This run uses the ASAP7 PDK with modified .lib files. The gates' delay, capacitance and power values were changed, so the results differ from those of the original ASAP7. The other PDK files (.lef, .gds, wire RC) are unchanged.

<file path="src/rtl/wb_stage.sv">
// Writeback stage: commits ALU/MEM slot results into the 8x32 register file,
// commits ALU flags, serves four bypassed read ports and counts retired writes.
module wb_stage #(
    parameter int unsigned NREGS = 8,
    parameter int unsigned DW    = 32
) (
    input  logic                     clk,
    input  logic                     reset,
    input  logic                     p4_alu_we,
    input  logic [$clog2(NREGS)-1:0] p4_alu_rd,
    input  logic [DW-1:0]            p4_alu_aluOut,
    input  logic                     p4_mem_we,
    input  logic [$clog2(NREGS)-1:0] p4_mem_rd,
    input  logic [DW-1:0]            p4_mem_memOut,
    input  logic                     p4_flag_we,
    input  logic                     p4_flag_z,
    input  logic                     p4_flag_n,
    input  logic                     p4_flag_c,
    input  logic                     p4_flag_v,
    input  logic [$clog2(NREGS)-1:0] rd_addr0,
    input  logic [$clog2(NREGS)-1:0] rd_addr1,
    input  logic [$clog2(NREGS)-1:0] rd_addr2,
    input  logic [$clog2(NREGS)-1:0] rd_addr3,
    output logic [DW-1:0]            rd_data0,
    output logic [DW-1:0]            rd_data1,
    output logic [DW-1:0]            rd_data2,
    output logic [DW-1:0]            rd_data3,
    output logic                     flag_z,
    output logic                     flag_n,
    output logic                     flag_c,
    output logic                     flag_v,
    output logic [31:0]              retired_count
);

    localparam int unsigned AW     = $clog2(NREGS);
    localparam int unsigned CW     = 32;
    localparam int unsigned NPORTS = 4;

    logic [DW-1:0] regs [NREGS];
    logic [3:0]    flag_q;
    logic          alu_commit;
    logic [1:0]    n_writes;
    logic [AW-1:0] rd_addr [NPORTS];
    logic [DW-1:0] rd_data [NPORTS];

    // MEM slot wins a same-destination conflict, so the ALU write is dropped
    always_comb begin
        alu_commit = p4_alu_we && !(p4_mem_we && (p4_alu_rd == p4_mem_rd));
        n_writes   = 2'(alu_commit) + 2'(p4_mem_we);
    end

    // Register file commit
    always_ff @(posedge clk or posedge reset) begin
        if (reset) begin
            for (int i = 0; i < int'(NREGS); i++) begin
                regs[i] <= '0;
            end
        end else begin
            if (alu_commit) begin
                regs[p4_alu_rd] <= p4_alu_aluOut;
            end
            if (p4_mem_we) begin
                regs[p4_mem_rd] <= p4_mem_memOut;
            end
        end
    end

    // Flag register {z,n,c,v}
    always_ff @(posedge clk or posedge reset) begin
        if (reset) begin
            flag_q <= '0;
        end else if (p4_flag_we) begin
            flag_q <= {p4_flag_z, p4_flag_n, p4_flag_c, p4_flag_v};
        end
    end

    // Retired-write counter, wraps modulo 2^32
    always_ff @(posedge clk or posedge reset) begin
        if (reset) begin
            retired_count <= '0;
        end else begin
            retired_count <= retired_count + CW'(n_writes);
        end
    end

    assign rd_addr[0] = rd_addr0;
    assign rd_addr[1] = rd_addr1;
    assign rd_addr[2] = rd_addr2;
    assign rd_addr[3] = rd_addr3;

    // Read ports: MEM bypass, then ALU bypass, then register file
    always_comb begin
        for (int p = 0; p < int'(NPORTS); p++) begin
            rd_data[p] = regs[rd_addr[p]];
            if (p4_mem_we && (p4_mem_rd == rd_addr[p])) begin
                rd_data[p] = p4_mem_memOut;
            end else if (p4_alu_we && (p4_alu_rd == rd_addr[p])) begin
                rd_data[p] = p4_alu_aluOut;
            end
        end
    end

    assign rd_data0 = rd_data[0];
    assign rd_data1 = rd_data[1];
    assign rd_data2 = rd_data[2];
    assign rd_data3 = rd_data[3];

    // Flag outputs bypass the incoming flags during a flag write
    always_comb begin
        {flag_z, flag_n, flag_c, flag_v} = flag_q;
        if (p4_flag_we) begin
            {flag_z, flag_n, flag_c, flag_v} = {p4_flag_z, p4_flag_n, p4_flag_c, p4_flag_v};
        end
    end

endmodule

</file>
<file path="config.mk">
export PLATFORM = asap7
export DESIGN_NAME = wb_stage
export DESIGN_NICKNAME = d
export VERILOG_FILES = /design/src/rtl/wb_stage.sv
export SDC_FILE = /design/constraint.sdc
export NUM_CORES = 1
export LEC_CHECK = 0
export ABC_AREA = 1
export BC_NLDM_LIB_FILES = /design/modified/asap7sc7p5t_AO_RVT_FF_nldm_211120.lib /design/modified/asap7sc7p5t_INVBUF_RVT_FF_nldm_220122.lib /design/modified/asap7sc7p5t_OA_RVT_FF_nldm_211120.lib /design/modified/asap7sc7p5t_SIMPLE_RVT_FF_nldm_211120.lib /design/modified/asap7sc7p5t_SEQ_RVT_FF_nldm_220123.lib
export BUFFER_PORTS_ARGS = -buffer_cell BUFx2_ASAP7_75t_R
export CORE_UTILIZATION = 46
export CORNER = BC
export DETAILED_ROUTE_END_ITERATION = 7
export PLACE_DENSITY_LB_ADDON = 0.05
export SYNTH_ARGS = -nofsm -noshare
export SYNTH_HDL_FRONTEND = slang
export SYNTH_SLANG_ARGS = --single-unit
</file>
<file path="constraint.sdc">
# times in ps, capacitances in fF
create_clock -name clk -period 420 [get_ports clk]
set_input_delay 42 -clock clk [delete_from_list [all_inputs] [get_ports clk]]
set_output_delay 42 -clock clk [all_outputs]
set_load 1 [all_outputs]
</file>
<file path="asap7_excerpts/config.mk">
# Some lines of asap7/config.mk
# The design's config.mk overrides what is set with ?=.
export DONT_USE_CELLS          = *x1p*_ASAP7* *xp*_ASAP7*
export DONT_USE_CELLS          += SDF* ICG*
export IO_PLACER_H             ?= M4
export IO_PLACER_V             ?= M5
export PLACE_DENSITY ?= 0.60
export MIN_ROUTING_LAYER       ?= M2
export MIN_CLK_ROUTING_LAYER   ?= M4
export MAX_ROUTING_LAYER       ?= M7
</file>
<file path="asap7_excerpts/tech.lef">
# Some lines of asap7/lef/asap7_tech_1x_201209.lef
LAYER M1
  TYPE ROUTING ;
  DIRECTION VERTICAL ;
  PITCH 0.036 ;
  WIDTH 0.018 ;
END M1
LAYER M2
  TYPE ROUTING ;
  DIRECTION HORIZONTAL ;
  WIDTH 0.018 ;
  PITCH 0.045 0.036 ;
END M2
LAYER M3
  TYPE ROUTING ;
  DIRECTION VERTICAL ;
  PITCH 0.036 ;
  WIDTH 0.018 ;
END M3
LAYER M4
  TYPE ROUTING ;
  DIRECTION HORIZONTAL ;
  PITCH 0.048 ;
  WIDTH 0.024 ;
END M4
LAYER M5
  TYPE ROUTING ;
  DIRECTION VERTICAL ;
  PITCH 0.048 ;
  WIDTH 0.024 ;
END M5
LAYER M6
  TYPE ROUTING ;
  DIRECTION HORIZONTAL ;
  PITCH 0.064 ;
  WIDTH 0.032 ;
END M6
LAYER M7
  TYPE ROUTING ;
  DIRECTION VERTICAL ;
  PITCH 0.064 ;
  WIDTH 0.032 ;
  TYPE ROUTING ;
  DIRECTION VERTICAL ;
END M7
# Some lines of asap7/lef/asap7sc7p5t_28_R_1x_220121a.lef
SITE asap7sc7p5t
  CLASS CORE ;
  SIZE 0.054 BY 0.270 ;
END asap7sc7p5t
</file>
<file path="asap7_excerpts/setRC.tcl">
# Some lines of asap7/setRC.tcl
# Resistance in kohm and capacitance in fF, per um of wire. Final timing uses extracted values instead.
set_layer_rc -layer M2 -resistance 4.62311E-02 -capacitance 1.84542E-01
set_layer_rc -layer M3 -resistance 3.63251E-02 -capacitance 1.53955E-01
set_layer_rc -layer M4 -resistance 2.03083E-02 -capacitance 1.89434E-01
set_layer_rc -layer M5 -resistance 1.93005E-02 -capacitance 1.71593E-01
set_layer_rc -layer M6 -resistance 1.18619E-02 -capacitance 1.76146E-01
set_layer_rc -layer M7 -resistance 1.25311E-02 -capacitance 1.47030E-01
set_wire_rc -signal -resistance 3.23151E-02 -capacitance 1.73323E-01
set_wire_rc -clock -resistance 5.13971E-02 -capacitance 1.44549E-01
</file>
<file path="asap7_excerpts/modified/cells.lib">
/* modified .lib: these are not the original PDK's values */
/* An excerpt, not the whole library; the values are the modified ones that the flow read. It holds,
   for a selection of cell families, the type with the most total area after synthesis of run 1.
   Some cells of the worst setup path after synthesis of run 1 are included. Delay tables are given
   for some arcs of that path, cut to the rows and columns near its slews and loads. Where several
   tables fit an arc's edges, the slowest sets its delay; tables that set no delay on this path are
   left out. The other tables are samples, cut to their first index points. All files have the units
   and conditions of the first. Everything else is left out. */
/* /design/modified/asap7sc7p5t_AO_RVT_FF_nldm_211120.lib (modified) */
library (asap7sc7p5t_AO_RVT_FF_nldm_211120) {
  delay_model : table_lookup;
  capacitive_load_unit (1,ff);
  leakage_power_unit : "1pW";
  time_unit : "1ps";
  voltage_unit : "1V";
  input_threshold_pct_fall : 50;
  input_threshold_pct_rise : 50;
  nom_voltage : 0.77;
  output_threshold_pct_fall : 50;
  output_threshold_pct_rise : 50;
  slew_lower_threshold_pct_fall : 10;
  slew_lower_threshold_pct_rise : 10;
  slew_upper_threshold_pct_fall : 90;
  slew_upper_threshold_pct_rise : 90;
  lu_table_template (delay_template_7x7_x1) {
    variable_1 : input_net_transition;
    variable_2 : total_output_net_capacitance;
  }
  power_lut_template (power_template_7x7_x1) {
    variable_1 : input_transition_time;
    variable_2 : total_output_net_capacitance;
  }
  cell (AOI21x1_ASAP7_75t_R) {
    area : 0.11664;
    leakage_power () {
      value : 82.4085;
    }
    pin (Y) {
      direction : output;
      function : "(!A1 * !B) + (!A2 * !B)";
      max_capacitance : 23.04;
      timing () {
        related_pin : "A1";
        timing_sense : negative_unate;
        timing_type : combinational;
        cell_rise (delay_template_7x7_x1) {
          index_1 ("5, 10, 20");
          index_2 ("0.36, 0.72, 1.44");
          values ( \
            "3.93897, 4.62288, 5.92598", \
            "4.55951, 5.31981, 6.64547", \
            "5.40851, 6.28396, 7.84694" \
          );
        }
      }
      internal_power () {
        related_pin : "B";
        when : "(!A1 * !A2)";
        rise_power (power_template_7x7_x1) {
          index_1 ("5, 10, 20");
          index_2 ("0.36, 0.72, 1.44");
          values ( \
            "0.376768, 0.382315, 0.38808", \
            "0.370427, 0.373505, 0.378934", \
            "0.375352, 0.376452, 0.378428" \
          );
        }
      }
    }
    pin (A1) {
      direction : input;
      capacitance : 1.22739;
      rise_capacitance : 1.21105;
      fall_capacitance : 1.22739;
    }
    pin (A2) {
      direction : input;
      capacitance : 1.07887;
      rise_capacitance : 1.07795;
      fall_capacitance : 1.07887;
    }
    pin (B) {
      direction : input;
      capacitance : 1.2292;
      rise_capacitance : 1.2292;
      fall_capacitance : 1.22674;
    }
  }
}
/* /design/modified/asap7sc7p5t_INVBUF_RVT_FF_nldm_220122.lib (modified) */
library (asap7sc7p5t_INVBUF_RVT_FF_nldm_211120) {
  lu_table_template (delay_template_7x7_x1) {
    variable_1 : input_net_transition;
    variable_2 : total_output_net_capacitance;
  }
  cell (BUFx2_ASAP7_75t_R) {
    area : 0.0729;
    leakage_power () {
      value : 76.5412;
    }
    pin (Y) {
      direction : output;
      function : "A";
      max_capacitance : 92.16;
      timing () {
        related_pin : "A";
        timing_sense : positive_unate;
        timing_type : combinational;
        cell_rise (delay_template_7x7_x1) {
          index_1 ("5, 10");
          index_2 ("5.76, 11.52");
          values ( \
            "10.3933, 14.5837", \
            "11.2242, 15.4138" \
          );
        }
      }
    }
    pin (A) {
      direction : input;
      capacitance : 0.519338;
      rise_capacitance : 0.519338;
      fall_capacitance : 0.519035;
    }
  }
  cell (INVx1_ASAP7_75t_R) {
    area : 0.04374;
    leakage_power () {
      value : 34.8993;
    }
    pin (Y) {
      direction : output;
      function : "!A";
      max_capacitance : 46.08;
      timing () {
        related_pin : "A";
        timing_sense : negative_unate;
        timing_type : combinational;
        cell_rise (delay_template_7x7_x1) {
          index_1 ("5, 10");
          index_2 ("1.44, 2.88");
          values ( \
            "4.40543, 6.78193", \
            "5.43889, 7.80468" \
          );
        }
      }
    }
    pin (A) {
      direction : input;
      capacitance : 0.724739;
      rise_capacitance : 0.724699;
      fall_capacitance : 0.724739;
    }
  }
}
/* /design/modified/asap7sc7p5t_OA_RVT_FF_nldm_211120.lib (modified) */
library (asap7sc7p5t_OA_RVT_FF_nldm_211120) {
  lu_table_template (delay_template_7x7_x1) {
    variable_1 : input_net_transition;
    variable_2 : total_output_net_capacitance;
  }
  cell (OAI21x1_ASAP7_75t_R) {
    area : 0.11664;
    leakage_power () {
      value : 136.446;
    }
    pin (Y) {
      direction : output;
      function : "(!A1 * !A2) + (!B)";
      max_capacitance : 46.08;
      timing () {
        related_pin : "A1";
        timing_sense : negative_unate;
        timing_type : combinational;
        cell_rise (delay_template_7x7_x1) {
          index_1 ("5, 10, 20");
          index_2 ("0.72, 1.44, 2.88");
          values ( \
            "5.79432, 7.25043, 10.0677", \
            "6.93844, 8.3717, 11.1976", \
            "8.84784, 10.6206, 13.6477" \
          );
        }
      }
    }
    pin (A1) {
      direction : input;
      capacitance : 1.07811;
      rise_capacitance : 1.07811;
      fall_capacitance : 1.06568;
    }
    pin (A2) {
      direction : input;
      capacitance : 0.93866;
      rise_capacitance : 0.937521;
      fall_capacitance : 0.93866;
    }
    pin (B) {
      direction : input;
      capacitance : 1.19963;
      rise_capacitance : 1.19909;
      fall_capacitance : 1.19963;
    }
  }
}
/* /design/modified/asap7sc7p5t_SIMPLE_RVT_FF_nldm_211120.lib (modified) */
library (asap7sc7p5t_SIMPLE_RVT_FF_nldm_250407) {
  lu_table_template (delay_template_7x7) {
    variable_1 : input_net_transition;
    variable_2 : total_output_net_capacitance;
  }
  power_lut_template (power_template_7x7) {
    variable_1 : input_transition_time;
    variable_2 : total_output_net_capacitance;
  }
  cell (AND2x4_ASAP7_75t_R) {
    area : 0.1458;
    pin (Y) {
      direction : output;
      function : "(A * B)";
      max_capacitance : 184.32;
      timing () {
        related_pin : "A";
        timing_sense : positive_unate;
        timing_type : combinational;
        cell_rise (delay_template_7x7) {
          index_1 ("10, 20, 40");
          index_2 ("2.88, 5.76");
          values ( \
            "7.5669, 8.8164", \
            "8.4177, 9.67455", \
            "9.63155, 10.9129" \
          );
        }
      }
    }
    pin (A) {
      direction : input;
      capacitance : 1.46678;
      rise_capacitance : 1.46678;
      fall_capacitance : 1.43738;
    }
    pin (B) {
      direction : input;
      capacitance : 1.41349;
      rise_capacitance : 1.41098;
      fall_capacitance : 1.41349;
    }
  }
  cell (AND3x1_ASAP7_75t_R) {
    area : 0.08748;
    cell_leakage_power : 64.4823;
    leakage_power () {
      value : 64.4823;
    }
    pin (Y) {
      direction : output;
      function : "(A * B * C)";
      max_capacitance : 46.08;
    }
    pin (A) {
      direction : input;
      capacitance : 0.849319;
      rise_capacitance : 0.848149;
      fall_capacitance : 0.849319;
    }
    pin (B) {
      direction : input;
      capacitance : 0.796181;
      rise_capacitance : 0.796181;
      fall_capacitance : 0.781659;
    }
    pin (C) {
      direction : input;
      capacitance : 0.839042;
      rise_capacitance : 0.839042;
      fall_capacitance : 0.823521;
    }
  }
  cell (FAx1_ASAP7_75t_R) {
    area : 0.20412;
    cell_leakage_power : 138.159;
    leakage_power () {
      value : 138.159;
    }
    pin (CON) {
      direction : output;
      function : "(!A * !B) + (!A * !CI) + (!B * !CI)";
      max_capacitance : 46.08;
      timing () {
        related_pin : "CI";
        timing_sense : negative_unate;
        timing_type : combinational;
        when : "(A * !B)";
        cell_fall (delay_template_7x7) {
          index_1 ("5, 10");
          index_2 ("1.44, 2.88, 5.76");
          values ( \
            "9.82058, 13.9852, 22.2148", \
            "10.8517, 15.036, 23.2829" \
          );
        }
      }
    }
    pin (SN) {
      direction : output;
      function : "(A * B * !CI) + (A * !B * CI) + (!A * B * CI) + (!A * !B * !CI)";
      max_capacitance : 46.08;
    }
    pin (A) {
      direction : input;
      capacitance : 2.10458;
      rise_capacitance : 2.10458;
      fall_capacitance : 2.10264;
    }
    pin (B) {
      direction : input;
      capacitance : 2.30924;
      rise_capacitance : 2.30587;
      fall_capacitance : 2.30924;
    }
    pin (CI) {
      direction : input;
      capacitance : 1.70083;
      rise_capacitance : 1.69851;
      fall_capacitance : 1.70083;
    }
  }
  cell (NAND2x1_ASAP7_75t_R) {
    area : 0.08748;
    cell_leakage_power : 88.3576;
    leakage_power () {
      value : 88.3576;
    }
    pin (Y) {
      direction : output;
      function : "(!A) + (!B)";
      max_capacitance : 46.08;
      internal_power () {
        related_pin : "B";
        rise_power (power_template_7x7) {
          index_1 ("5, 10, 20");
          index_2 ("0.72, 1.44");
          values ( \
            "0.473955, 0.518186", \
            "0.432275, 0.47065", \
            "0.41754, 0.440497" \
          );
        }
      }
    }
    pin (A) {
      direction : input;
      capacitance : 0.981872;
      rise_capacitance : 0.981872;
      fall_capacitance : 0.951232;
    }
    pin (B) {
      direction : input;
      capacitance : 0.9833;
      rise_capacitance : 0.981835;
      fall_capacitance : 0.9833;
    }
  }
  cell (NAND2x2_ASAP7_75t_R) {
    area : 0.1458;
    pin (Y) {
      direction : output;
      function : "(!A) + (!B)";
      max_capacitance : 92.16;
      timing () {
        related_pin : "B";
        timing_sense : negative_unate;
        timing_type : combinational;
        cell_rise (delay_template_7x7) {
          index_1 ("5, 10");
          index_2 ("5.76, 11.52, 23.04");
          values ( \
            "6.34088, 10.2856, 18.0835", \
            "7.16627, 11.1373, 18.9628" \
          );
        }
      }
    }
    pin (A) {
      direction : input;
      capacitance : 1.91017;
      rise_capacitance : 1.91017;
      fall_capacitance : 1.85293;
    }
    pin (B) {
      direction : input;
      capacitance : 2.0218;
      rise_capacitance : 2.01833;
      fall_capacitance : 2.0218;
    }
  }
  cell (NOR2x1_ASAP7_75t_R) {
    area : 0.08748;
    cell_leakage_power : 68.8093;
    leakage_power () {
      value : 68.8093;
    }
    pin (Y) {
      direction : output;
      function : "(!A * !B)";
      max_capacitance : 46.08;
      timing () {
        related_pin : "B";
        timing_sense : negative_unate;
        timing_type : combinational;
        cell_rise (delay_template_7x7) {
          index_1 ("20, 40");
          index_2 ("1.44, 2.88");
          values ( \
            "7.85565, 10.8031", \
            "9.96983, 13.8185" \
          );
        }
      }
    }
    pin (A) {
      direction : input;
      capacitance : 1.1766;
      rise_capacitance : 1.13697;
      fall_capacitance : 1.1766;
    }
    pin (B) {
      direction : input;
      capacitance : 1.19253;
      rise_capacitance : 1.19253;
      fall_capacitance : 1.19041;
    }
  }
  cell (OR4x1_ASAP7_75t_R) {
    area : 0.10206;
    cell_leakage_power : 111.313;
    leakage_power () {
      value : 111.313;
    }
    pin (Y) {
      direction : output;
      function : "(A) + (B) + (C) + (D)";
      max_capacitance : 46.08;
      timing () {
        related_pin : "A";
        timing_sense : positive_unate;
        timing_type : combinational;
        cell_rise (delay_template_7x7) {
          index_1 ("5, 10, 20");
          index_2 ("0.72, 1.44");
          values ( \
            "5.6387, 6.80294", \
            "6.44437, 7.61001", \
            "7.55496, 8.74384" \
          );
        }
      }
    }
    pin (A) {
      direction : input;
      capacitance : 0.591237;
      rise_capacitance : 0.591237;
      fall_capacitance : 0.589842;
    }
    pin (B) {
      direction : input;
      capacitance : 0.552281;
      rise_capacitance : 0.54193;
      fall_capacitance : 0.552281;
    }
    pin (C) {
      direction : input;
      capacitance : 0.551101;
      rise_capacitance : 0.539699;
      fall_capacitance : 0.551101;
    }
    pin (D) {
      direction : input;
      capacitance : 0.567399;
      rise_capacitance : 0.555003;
      fall_capacitance : 0.567399;
    }
  }
  cell (TIEHIx1_ASAP7_75t_R) {
    area : 0.04374;
    cell_leakage_power : 1.08971;
    leakage_power () {
      value : 1.08971;
    }
    pin (H) {
      direction : output;
      function : "1";
    }
  }
  cell (XOR2x2_ASAP7_75t_R) {
    area : 0.16038;
    cell_leakage_power : 231.848;
    leakage_power () {
      value : 231.848;
    }
    pin (Y) {
      direction : output;
      function : "(A * !B) + (!A * B)";
      max_capacitance : 92.16;
      timing () {
        related_pin : "B";
        timing_sense : non_unate;
        timing_type : combinational;
        cell_rise (delay_template_7x7) {
          index_1 ("5, 10, 20");
          index_2 ("1.44, 2.88");
          values ( \
            "14.9665, 16.6159", \
            "15.997, 17.6512", \
            "17.8619, 19.5147" \
          );
        }
      }
    }
    pin (A) {
      direction : input;
      capacitance : 1.30453;
      rise_capacitance : 1.20352;
      fall_capacitance : 1.30453;
    }
    pin (B) {
      direction : input;
      capacitance : 1.41708;
      rise_capacitance : 1.41708;
      fall_capacitance : 1.40851;
    }
  }
}
/* /design/modified/asap7sc7p5t_SEQ_RVT_FF_nldm_220123.lib (modified) */
library (asap7sc7p5t_SEQ_RVT_FF_nldm_220123) {
  lu_table_template (delay_template_7x7) {
    variable_1 : input_net_transition;
    variable_2 : total_output_net_capacitance;
  }
  power_lut_template (passive_power_template_7x1) {
    variable_1 : input_transition_time;
  }
  cell (DFFASRHQNx1_ASAP7_75t_R) {
    area : 0.37908;
    leakage_power () {
      value : 286.006;
    }
    pin (QN) {
      direction : output;
      function : "IQN";
      max_capacitance : 46.08;
      timing () {
        related_pin : "CLK";
        timing_sense : non_unate;
        timing_type : rising_edge;
        cell_rise (delay_template_7x7) {
          index_1 ("5, 10, 20");
          index_2 ("0.72, 1.44, 2.88");
          values ( \
            "22.9052, 25.095, 28.7093", \
            "23.8446, 26.0406, 29.6567", \
            "25.5234, 27.7197, 31.3355" \
          );
        }
      }
    }
    pin (CLK) {
      direction : input;
      capacitance : 0.558499;
      rise_capacitance : 0.558499;
      fall_capacitance : 0.558283;
      internal_power () {
        when : "(!D * !RESETN * !SETN * !QN)";
        rise_power (passive_power_template_7x1) {
          index_1 ("5, 10, 20");
          values ( \
            "0.46161, 0.454931, 0.448461" \
          );
        }
      }
    }
    pin (D) {
      direction : input;
      capacitance : 0.692006;
      rise_capacitance : 0.692006;
      fall_capacitance : 0.688767;
    }
    pin (RESETN) {
      direction : input;
      capacitance : 0.891229;
      rise_capacitance : 0.891229;
      fall_capacitance : 0.888336;
    }
    pin (SETN) {
      direction : input;
      capacitance : 1.29255;
      rise_capacitance : 1.28994;
      fall_capacitance : 1.29255;
    }
    ff (IQN,IQNN) {
      clear : "!SETN";
      clocked_on : "CLK";
      next_state : "!D";
      preset : "!RESETN";
    }
  }
}
</file>
(results with the modified .lib)
## Cells and area after synthesis of run 1, for the excerpt's cell types

Cells by type:

| cell | number | total area (µm²) |
|---|---|---|
| DFFASRHQNx1 | 292 | 110.691 |
| NAND2x1 | 1033 | 90.367 |
| AOI21x1 | 530 | 61.819 |
| NAND2x2 | 242 | 35.284 |
| BUFx2 | 359 | 26.171 |
| INVx1 | 412 | 18.021 |
| AND3x1 | 175 | 15.309 |
| NOR2x1 | 159 | 13.909 |
| OAI21x1 | 66 | 7.698 |
| XOR2x2 | 25 | 4.010 |
| OR4x1 | 6 | 0.612 |
| FAx1 | 1 | 0.204 |
| AND2x4 | 1 | 0.146 |
| TIEHIx1 | 1 | 0.044 |
| other types (19) | 1320 | 158.076 |
| total | 4622 | 542.361 |

## Slew, load and delay along the worst setup path after synthesis of run 1

OpenSTA, ideal clock, no wires.

| launch | value |
|---|---|
| kind | input port to flip-flop |
| input arrival | 42.0 ps |

Arcs:

| cell | timing arc | edges | input transition (ps) | output load (fF) | arc delay (ps) | arrival at the output (ps) |
|---|---|---|---|---|---|---|
| BUFx6f | A to Y | rise to rise | 0.0 | 10.79 | 7.5 | 49.5 |
| XOR2x2 | B to Y | rise to rise | 7.6 | 1.19 | 15.2 | 64.7 |
| NOR2x1 | B to Y | rise to fall | 5.2 | 2.02 | 6.0 | 70.7 |
| NAND2x2 | B to Y | fall to rise | 9.5 | 6.71 | 7.7 | 78.4 |
| AND2x4 | A to Y | rise to rise | 12.8 | 2.34 | 7.6 | 86.0 |
| BUFx12f | A to Y | rise to rise | 3.8 | 22.67 | 8.9 | 94.9 |
| FAx1 | CI to CON | rise to fall | 9.1 | 2.60 | 14.0 | 108.9 |
| NOR2x1 | B to Y | fall to rise | 23.8 | 2.79 | 11.2 | 120.1 |
| AND3x1 | A to Y | rise to rise | 15.1 | 0.52 | 8.9 | 129.0 |
| BUFx2 | A to Y | rise to rise | 4.0 | 7.68 | 11.6 | 140.6 |
| NAND2x1 | B to Y | rise to fall | 13.8 | 2.03 | 5.2 | 145.8 |
| INVx1 | A to Y | fall to rise | 6.9 | 1.83 | 5.4 | 151.3 |
| AND3x1 | A to Y | rise to rise | 8.0 | 4.46 | 14.1 | 165.4 |
| XOR2x2 | A to Y | rise to rise | 15.2 | 0.69 | 15.7 | 181.1 |

| at the end point | value |
|---|---|
| data arrival time | 181.1 ps |
| required time | 411.0 ps |
| path slack | 229.9 ps |

(results with the modified .lib)
==> impl_metrics.py, run 1 <==
metrics = {
    "die": {
        "start_util": 0.465,
        "core_um2": 1170,
        "rows": 126,
        "die_y_um": 36.3,
        "io_pins": 255,
        "floorplan.die_area_um2": 1320,
        "die_x_um": 36.3,
    },
    "clocking": {
        "clk_latency_ps": 43,
        "clk_pin_slew_ps": 6,
        "cts_buffers": 23,
        "cts_resized": 0,
        "cts-htree-levels": 1,
        "ctsHoldBuffers": 0,
        "cts_tree": "done",
        "clkSinkCount": 292,
        "cts_buffer_depth": 3,
        "cts_root_buf": "BUFx8",
        "post-cts-setup-buffers": 0,
    },
    "timing": {
        "max_freq_mhz": 3330,
        "setup_violations": 0,
        "hold_ws_ps": 5.80,
        "drv_slew": 0,
        "finalCritPeriodShare": 0.714,
        "worst_pin_slew_ps": 270,
        "tns_ps": 0,
        "grt_setup_unrepaired": "no",
        "worst_clock_skew_ps": 5.50,
        "timing.slew.headroom": 0.155,
        "hold_viol": 0,
        "fin_crit_ps": 300,
    },
    "detailed_routing": {
        "firstDrtPassIters": 6,
        "ant_nets": 0,
        "post-route-drc-count": 0,
        "dr.first_iter.drc_count": 872,
        "wirelength_um": 19200,
        "vias_per_cell": 8.66,
        "vias": 44700,
        "wire_per_inst_um": 3.72,
    },
    "synthesis": {
        "yosys_warnings": 1,
        "syn_area_um2": 542,
        "ys_types": 33,
        "ys_seq_elements": 292,
        "postSynthCellCount": 4622,
        "synth_area_per_cell_um2": 0.117,
        "yosysSeqAreaShare": 0.204,
    },
    "global_routing": {
        "grt_pass1_vias": 38000,
        "grt_util_all_layers": 0.170,
        "overflow": 0,
        "grt_max_degree": 95,
        "grt_first_pass_wirelength_um": 26400,
    },
    "cells_and_area": {
        "fill_cells": 6898,
        "seqCellArea_um2": 111,
        "drive_gt1_frac": 0.170,
        "diodes": 0,
        "area_growth_pct": 3.77,
        "utilization": 0.482,
        "final_cell_mix": "NAND2x1, AO21x1, AOI21x1",
        "layout_commonest_cell": "NAND2x1",
        "multi_input_area_um2": 375,
        "nets": 4929,
        "final_cell_area_um2": 563,
    },
    "setup_path": {
        "arrival_ps": 258,
        "cp_max_fo": 33,
        "critical_path_class": "input pin to output pin",
        "worst_r2r_path_depth": 8,
        "reg2reg_to": "retired_count[27]",
        "cp-end-kind": "output pin",
        "rr_startpoint": "retired_count[0]",
        "startpoint": "rd_addr3[1]",
        "r2r_slack_ps": 271,
        "critPathLaunchType": "input pin",
        "cp.required_ps": 378,
    },
    "pwr": {
        "p_per_area_nw_per_um2": 11300,
        "peakVddDrop_mv": 4.82,
        "finalPower_mw": 6.36,
        "p_leak_nw": 404,
    },
    "placement": {
        "placed_area_um2": 554,
        "gp_congestion": 0.583,
        "place_hpwl_um": 11600,
        "numPortBuffers": 254,
    },
    "worst_hold_path": {
        "hold_path.class": "input pin to async pin",
    },
    "status": {
        "outcome": "complete, no violations",
    },
    "job": {
        "maxCapViolCount": 0,
    },
}
how the worst max path moves through the flow:
stage / to / slack, ps / cells past startpoint
after floorplan: flag_q[0] / 182 / 1
after global placement: rd_data3[10] / 135 / 10
after detailed placement: rd_data3[10] / 136 / 10
after CTS: rd_data3[2] / 135 / 10
after global routing: rd_data3[10] / 117 / 10
final: rd_data3[15] / 120 / 9
synthesized netlist by cell type:
master | n | area [µm²]
OA21x2 | 38 | 3.88
NOR2x2 | 8 | 1.17
NOR3x1 | 1 | 0.160
BUFx3 | 50 | 4.37
NAND3x2 | 21 | 6.12
BUFx12f | 26 | 6.82
AO21x1 | 635 | 55.5
AND3x2 | 1 | 0.102
AND2x4 | 1 | 0.146
OR4x1 | 6 | 0.612
AND3x4 | 1 | 0.204
AND4x1 | 6 | 0.612
BUFx6f | 5 | 0.729
AND2x2 | 77 | 6.74
XOR2x2 | 25 | 4.01
INVx2 | 5 | 0.292
NOR2x1 | 159 | 13.9
NAND2x1 | 1033 | 90.4
OAI21x1 | 66 | 7.70
AND3x1 | 175 | 15.3
FAx1 | 1 | 0.204
AND5x1 | 1 | 0.117
BUFx2 | 359 | 26.2
AOI21x1 | 530 | 61.8
TIEHIx1 | 1 | 0.0437
XNOR2x2 | 20 | 3.21
OR3x1 | 1 | 0.0875
NAND2x2 | 242 | 35.3
OR2x2 | 1 | 0.0875
DFFASRHQNx1 | 292 | 111
INVx1 | 412 | 18.0
NAND3x1 | 422 | 67.7
INVx8 | 1 | 0.146
registers in the layout, summed over array words and instances (netlist names):
signal	flops
retired_count	32
regs	256
flag_q	4
worst max-delay path, cell delays in order:
cell     delay [ps]
BUFx2            18
BUFx6f           16
NAND2x1           5
AND3x1            6
BUFx3            16
NAND2x1          61
OA21x2           23
AOI21x1           5
BUFx2             7
metrics by stage:
| stage | std cells | setup slack (ps) |
|---|---|---|
| 6_report | 5166 | 120 |
| 5_1_grt | 5166 | 117 |
| 4_1_cts | 5166 | 135 |
| 3_5_place_dp | 5128 | 136 |
| 3_3_place_gp | 5127 | 135 |
| 2_1_floorplan | 4913 | 182 |
power breakdown:
| part | switching (mW) | internal [mW] |
|---|---|---|
| clock | 0.481 | 0.947 |
| combinational | 1.49 | 1.61 |
| sequential | 0.214 | 1.61 |
| total | 2.19 | 4.17 |
routing by layer:
layer  GRT usage  share of wire  wire (µm)
M2         0.413           0.37       7190
M4        0.0439           0.12       2310
M7             0        0.00016          3
M3         0.346           0.48       9250
M6             0        0.00031          6
M5        0.0233          0.023        435
area by class of cell:
class,count,share of cell area
Tie cell,292,0.0227
Clock inverter,5,0.000829
Timing Repair Buffer,339,0.0485
Multi-Input combinational cell,3471,0.667
Tap cell,316,0.0164
Clock buffer,33,0.0155
Sequential cell,292,0.197
Inverter,418,0.0330
cell families after synthesis:
logic type	count (synthesis)	share of synthesized area
adders and majority gates	1	0.000376
xor gates and xnor gates	45	0.0133
and+or+nand+nor	2156	0.440
DFF	292	0.204
AOI/OAI and AO/OA	1269	0.238
buffers and inverters	858	0.104
other	1	0.0000806
No activity file was read; power rests on OpenSTA's default activity.
==> run 2: changes to the inputs <==
==> constraint.sdc (replaced) <==
# times in ps, capacitances in fF
create_clock -name clk -period 270 [get_ports clk]
set_input_delay 27 -clock clk [delete_from_list [all_inputs] [get_ports clk]]
set_output_delay 27 -clock clk [all_outputs]
set_load 1 [all_outputs]
(results with the modified .lib)
==> run 2 against run 1 <==
Register-to-register slack worse by 150 ps. Total power is 57% higher. Critical path depth is 1 higher.
==> impl_metrics.py, run 2 (same netlist as run 1, synthesis figures left out) <==
metrics = {
    "status": {
        "outcome": "complete, no violations",
    },
    "cells_and_area": {
        "area_growth_pct": 6.34,
        "final_cell_mix": "NAND2x1, AO21x1, AOI21x1",
        "reg.largest.list": "regs: 256 flops, retired_count: 32 flops, flag_q: 4 flops",
        "largest_reg_flops": 256,
        "layout_commonest_cell": "NAND2x1",
        "diodes": 0,
        "nets": 5087,
        "regMostFlops": "regs",
        "utilization": 0.494,
        "drive_gt1_frac": 0.197,
        "fill_cells": 6947,
    },
    "timing": {
        "tns_ps": 0,
        "drv_slew": 0,
        "timing.final.ws_setup_ps": 58.8,
        "worst_pin_slew_ps": 214,
        "max_freq_mhz": 4740,
        "grt_setup_unrepaired": "no",
        "setup_violations": 0,
        "worst_clock_skew_ps": 3.79,
        "timing.slew.headroom": 0.332,
        "finalCritPeriodShare": 0.782,
        "hold_viol": 0,
        "fin_crit_ps": 211,
        "hold_ws_ps": 3.08,
    },
    "die": {
        "io_pins": 255,
        "core_um2": 1170,
        "rows": 126,
        "floorplan.die_area_um2": 1320,
        "start_util": 0.465,
        "die_x_um": 36.3,
        "die_y_um": 36.3,
    },
    "detailed_routing": {
        "post-route-drc-count": 0,
        "m4RoutedLength_um": 2670,
        "ant_nets": 0,
        "wl_m3_um": 9430,
        "wirelength_um": 19800,
        "firstDrtPassIters": 4,
        "vias": 46100,
        "vias_per_cell": 8.66,
        "wl_m2_um": 7220,
        "dr.first_iter.drc_count": 845,
        "wire_per_inst_um": 3.72,
    },
    "placement": {
        "dp_slack_ps": 57.8,
        "place_hpwl_um": 13100,
        "numPortBuffers": 254,
        "gp_congestion": 0.596,
    },
    "setup_path": {
        "critPathTopFamily": "buffers and inverters",
        "cp-end-kind": "output pin",
        "slowest_delay_ps": 14,
        "cp_slowest_cell": "NAND2x1",
        "cpMostUsedCell": "NAND2x1",
        "rr_startpoint": "retired_count[0]",
        "crit_cells": 10,
        "r2r_slack_ps": 125,
        "arrival_ps": 184,
        "endpoint": "rd_data2[15]",
        "crit_chain": "BUFx2 -> INVx2 -> BUFx6f -> NAND2x1 -> AO21x1 -> AND3x1 -> OAI21x1 -> NAND2x1 -> NAND2x1 -> BUFx2",
        "crit_buf_inv": 4,
        "reg2reg_to": "retired_count[20]",
        "worst_r2r_path_depth": 8,
        "cp_max_fo": 52,
        "critPathLaunchType": "input pin",
        "critical_path_class": "input pin to output pin",
        "cp.required_ps": 243,
        "startpoint": "rd_addr2[0]",
    },
    "pwr": {
        "pwr-share-comb": 0.491,
        "clkPwrFrac": 0.226,
        "p_leak_nw": 417,
        "finalPower_mw": 10.0,
        "switching_share": 0.346,
        "p_int_mw": 6.54,
        "p_sw_mw": 3.46,
        "pwr-share-seq": 0.283,
        "peakVddDrop_mv": 6.68,
        "p_per_area_nw_per_um2": 17300,
    },
    "clocking": {
        "clkSinkCount": 292,
        "cts_tree": "done",
        "cts_buffers": 23,
        "cts_root_buf": "BUFx8",
        "cts_buffer_depth": 3,
        "cts_resized": 0,
        "clk_pin_slew_ps": 10,
        "cts-htree-levels": 1,
        "clk_latency_ps": 41,
    },
    "global_routing": {
        "grt_util_all_layers": 0.175,
        "overflow": 0,
        "grt_max_degree": 69,
        "grt_pass1_vias": 38800,
        "grt_first_pass_wirelength_um": 27200,
    },
    "job": {
        "maxCapViolCount": 0,
    },
    "worst_hold_path": {
        "hold_path.class": "input pin to flip-flop",
    },
}
run 2: cell types whose count changed in the layout (fill, tap and decap cells not counted), sizes merged:
| cell | delta |
|---|---|
| BUF | +156 |
| CKINVDC | +1 |
| INV | +2 |
run 2: layout make-up:
| class | instances | area (µm²) | share of cell area |
|---|---|---|---|
| clock buffers | 31 | 8.72 | 0.0151 |
| clock inverters | 8 | 0.787 | 0.00137 |
| inverters | 418 | 18.5 | 0.0322 |
| multi-input cells | 3471 | 375 | 0.650 |
| flip-flops and latches | 292 | 111 | 0.192 |
| well taps | 316 | 9.21 | 0.0160 |
| tie cells | 292 | 12.8 | 0.0221 |
| repair buffers | 497 | 40.9 | 0.0709 |
run 2: routing by layer:
layer  up-vias  global-route usage  share of wire
M1       15400                   -              -
M5           3              0.0240          0.023
M3        3857               0.355           0.48
M4         370              0.0532           0.14
M6           3                   0              0
M2       26500               0.422           0.36
M7           -                   0        0.00015
run 2: worst min-delay path by stage:
stage | start | end | slack [ps] | cells past startpoint
floorplan | retired_count[31] | retired_count[31] | 27 | 2
global placement | retired_count[31] | retired_count[31] | 28 | 2
detailed placement | retired_count[31] | retired_count[31] | 29 | 2
CTS | p4_alu_aluOut[19] | regs[83] | 0.1 | 3
global route | p4_alu_aluOut[22] | regs[246] | 1 | 3
finish | p4_mem_memOut[1] | regs[33] | 3 | 4
run 2: worst reg2reg max path, delay by kind of cell, from the launching register on:
family	cells	stage delay, ps
XOR/XNOR	1	15
adder cells (fa/ha/maj)	1	21
buffers and inverters	1	7
flip-flops	1	23
AND/OR/NAND/NOR	5	69
run 2: power groups by stage:
stage	Combinational (mW)	Clock (mW)	Sequential (mW)
final	4.91	2.25	2.83
after global routing	5.05	2.30	2.85
after CTS	4.88	2.25	2.83
after detailed placement	4.84	0	2.86
after global placement	4.83	0	2.86
after floorplan	4.17	0	2.82
run 2: per-stage QoR:
| stage | std cells | cell area, µm² |
|---|---|---|
| 2_1_floorplan | 4913 | 555 |
| 3_3_place_gp | 5227 | 563 |
| 6_report | 5325 | 577 |
| 5_1_grt | 5325 | 577 |
| 4_1_cts | 5325 | 577 |
| 3_5_place_dp | 5227 | 563 |
run 2: what timing repair did:
action,in CTS,in global routing
setup buffers,0,0
hold buffers,59,0
endpoints found under the setup margin,0,0
endpoints found under the hold margin,120,0
==> run 3: changes to the inputs <==
--- a/config.mk
+++ b/config.mk
@@ -5,7 +5,7 @@
 export SDC_FILE = /design/constraint.sdc
 export NUM_CORES = 1
 export LEC_CHECK = 0
-export ABC_AREA = 1
+export ABC_AREA = 0
 export BC_NLDM_LIB_FILES = /design/modified/asap7sc7p5t_AO_RVT_FF_nldm_211120.lib /design/modified/asap7sc7p5t_INVBUF_RVT_FF_nldm_220122.lib /design/modified/asap7sc7p5t_OA_RVT_FF_nldm_211120.lib /design/modified/asap7sc7p5t_SIMPLE_RVT_FF_nldm_211120.lib /design/modified/asap7sc7p5t_SEQ_RVT_FF_nldm_220123.lib
 export BUFFER_PORTS_ARGS = -buffer_cell BUFx2_ASAP7_75t_R
 export CORE_UTILIZATION = 46
==> constraint.sdc (replaced) <==
# times in ps, capacitances in fF
create_clock -name clk -period 180 [get_ports clk]
set_input_delay 18 -clock clk [delete_from_list [all_inputs] [get_ports clk]]
set_output_delay 18 -clock clk [all_outputs]
set_load 1 [all_outputs]
(results with the modified .lib)
==> run 3 against run 2 <==
Count of clock-buffer cells in the layout is the same. Combinational power is 40% higher. Register-to-register slack worse by 93 ps. Largest power group unchanged. Routed wire length decreased by 16%. Critical path depth down 3. Non-clock buffer count is 103 higher. Core utilization up 1.6 points. Critical endpoint is now rd_data2[10].
==> impl_metrics.py, run 3 <==
metrics = {
    "status": {
        "outcome": "complete, no violations",
    },
    "die": {
        "io_pins": 255,
        "rows": 112,
        "start_util": 0.462,
        "die_y_um": 32.3,
        "core_um2": 916,
        "die_x_um": 32.3,
        "floorplan.die_area_um2": 1040,
    },
    "pwr": {
        "p_leak_nw": 354,
        "peakVddDrop_mv": 11.4,
        "p_per_area_nw_per_um2": 32300,
    },
    "detailed_routing": {
        "vias": 40100,
        "firstDrtPassIters": 5,
        "ant_nets": 0,
        "post-route-drc-count": 0,
        "dr.first_iter.drc_count": 1385,
        "wirelength_um": 16600,
        "vias_per_cell": 9.51,
        "wire_per_inst_um": 3.94,
    },
    "clocking": {
        "cts_resized": 0,
        "cts_buffer_depth": 3,
        "clkSinkCount": 292,
        "cts_buffers": 22,
        "cts-htree-levels": 1,
        "ctsHoldBuffers": 81,
        "clk_pin_slew_ps": 7,
        "cts_root_buf": "BUFx8",
        "clk_latency_ps": 41,
        "cts_tree": "done",
        "post-cts-setup-buffers": 0,
    },
    "timing": {
        "grt_setup_unrepaired": "no",
        "worst_pin_slew_ps": 96.8,
        "worst_clock_skew_ps": 3.99,
        "finalCritPeriodShare": 0.932,
        "drv_slew": 0,
        "max_freq_mhz": 5960,
        "fin_crit_ps": 168,
        "setup_violations": 0,
        "hold_viol": 0,
        "tns_ps": 0,
        "timing.slew.headroom": 0.698,
    },
    "setup_path": {
        "critical_path_class": "input pin to output pin",
        "crit_chain": "BUFx2 -> BUFx6f -> OA211x2 -> OR3x1 -> AND3x1 -> OA22x2 -> BUFx2",
        "arrival_ps": 150,
        "cpMostUsedCell": "BUFx2",
        "cp_max_fo": 51,
        "slowest_delay_ps": 32,
        "cp-end-kind": "output pin",
        "cp.required_ps": 162,
        "crit_buf_inv": 3,
        "critPathTopFamily": "compound AO/OA/AOI/OAI gates",
        "critPathLaunchType": "input pin",
        "cp_slowest_cell": "OA211x2",
    },
    "global_routing": {
        "grt_pass1_vias": 33900,
        "grt_first_pass_wirelength_um": 22700,
        "overflow": 0,
        "grt_util_all_layers": 0.183,
        "grt_max_degree": 52,
    },
    "synthesis": {
        "ys_seq_elements": 292,
        "async_flop_share": 1.00,
        "yosys_warnings": 1,
        "synth_most_common_cell": "BUFx2",
        "yosysSeqAreaShare": 0.262,
        "synth_ff_type": "DFFASRHQNx1",
        "synth_top_area_frac": 0.262,
        "synth_area_leader_cell": "DFFASRHQNx1",
        "synth_area_per_cell_um2": 0.121,
        "ys_types": 30,
        "syn_area_um2": 423,
        "synth_area_leaders": "DFFASRHQNx1, OA22x2, OA211x2",
        "synthTopCellsByCount": "BUFx2, AO21x1, OA211x2, NAND2x1, OA22x2",
        "postSynthCellCount": 3504,
    },
    "cells_and_area": {
        "regMostFlops": "regs",
        "reg.largest.list": "regs: 256 flops, retired_count: 32 flops, flag_q: 4 flops",
        "fill_cells": 4958,
        "drive_gt1_frac": 0.430,
        "final_cell_mix": "AO21x1, OA211x2, NAND2x1",
        "largest_reg_flops": 256,
        "diodes": 0,
        "layout_commonest_cell": "AO21x1",
        "utilization": 0.510,
        "area_growth_pct": 10.5,
        "nets": 4011,
    },
    "placement": {
        "gp_congestion": 0.637,
        "numPortBuffers": 254,
        "place_hpwl_um": 11300,
    },
    "worst_hold_path": {
        "hold_path.class": "input pin to async pin",
    },
    "job": {
        "maxCapViolCount": 0,
    },
}
[run 3: changes by cell type after synthesis, moves of 81 or more]
| cell | change |
|---|---|
| INVx1 | -245 |
| NAND2x2 | -242 |
| OA211x2 | +385 |
| OA21x2 | +98 |
| BUFx2 | +115 |
| NOR2x1 | +100 |
| AOI21x1 | -528 |
| NAND2x1 | -656 |
| NAND3x1 | -422 |
| AO21x1 | -169 |
| AND3x1 | -123 |
| OA22x2 | +315 |
| AND2x2 | +88 |
| OR3x1 | +81 |
[run 3: path summary, 6_finish.rpt]
check / start / to / slack [ps] / depth (start not counted)
worst min register to register: retired_count[31] / retired_count[31] / 26 / 2
min in group clk: p4_mem_memOut[1] / regs[97] / 2 / 3
worst max-delay path: rd_addr2[0] / rd_data2[10] / 12 / 7
worst min-delay path: reset / regs[100] / 2 / 5
max in group asynchronous: reset / regs[153] / 122 / 6
worst max register to register: retired_count[0] / retired_count[29] / 32 / 8
[run 3: worst reg2reg max path, stage by stage, from the launching register on]
cell	delay, ps
DFFASRHQNx1	24
INVx1	8
FAx1	12
OR5x1	20
OR3x1	11
BUFx3	7
OR4x1	30
OR4x1	20
XNOR2x1	6
[run 3: metal layers]
layer | GRT usage | wire (µm) | share of wire | vias to the layer above
M3 | 0.385 | 8100 | 0.49 | 4110
M2 | 0.410 | 5420 | 0.33 | 22400
M7 | 0.000267 | 2 | 0.00012 | -
M1 | - | - | - | 13000
M5 | 0.0421 | 668 | 0.040 | 10
M6 | 0 | 6 | 0.00036 | 2
M4 | 0.0522 | 2410 | 0.15 | 601
[run 3: kinds of logic (layout without fill, tap and decap cells)]
group                    count (synthesis)  in the layout  synth area share
other                                    1            292          0.000103
AND/OR/NAND/NOR                       1036           1036             0.221
AO/OA/AOI/OAI                         1462           1462             0.395
adder cells (fa/ha/maj)                  1              1          0.000483
buffers and inverters                  667            807             0.105
XOR/XNOR                                45             45            0.0172
flip-flops                             292            292             0.262
[run 3: area by class of cell]
| type | instances | area (µm²) | share of cell area |
|---|---|---|---|
| multi-input cells | 2544 | 268 | 0.573 |
| flip-flops and latches | 292 | 111 | 0.237 |
| repair buffers | 600 | 51.3 | 0.110 |
| tie cells | 292 | 12.8 | 0.0273 |
| clock buffers | 31 | 8.41 | 0.0180 |
| well taps | 281 | 8.19 | 0.0175 |
| inverters | 167 | 7.35 | 0.0157 |
| clock inverters | 9 | 0.860 | 0.00184 |
[run 3: power breakdown]
| group | total, mW | switching [mW] | internal (mW) |
|---|---|---|---|
| Combinational | 6.85 | 2.18 | 4.66 |
| Sequential | 4.96 | 0.871 | 4.09 |
| Clock | 3.29 | 1.13 | 2.16 |
| Total | 15.1 | 4.18 | 10.9 |
[run 3: metrics by stage]
step	std cells	power (mW)	worst slack (ps)	instance area [µm²]	hold WS, ps
floorplan	3795	10.8	0.411	436	22.0
global placement	4095	11.6	12.4	452	25.7
detailed placement	4095	11.7	12.4	452	25.6
CTS	4216	15.0	11.9	468	0.0100
global route	4216	15.4	9.73	468	0.668
finish	4216	15.1	12.2	468	2.23
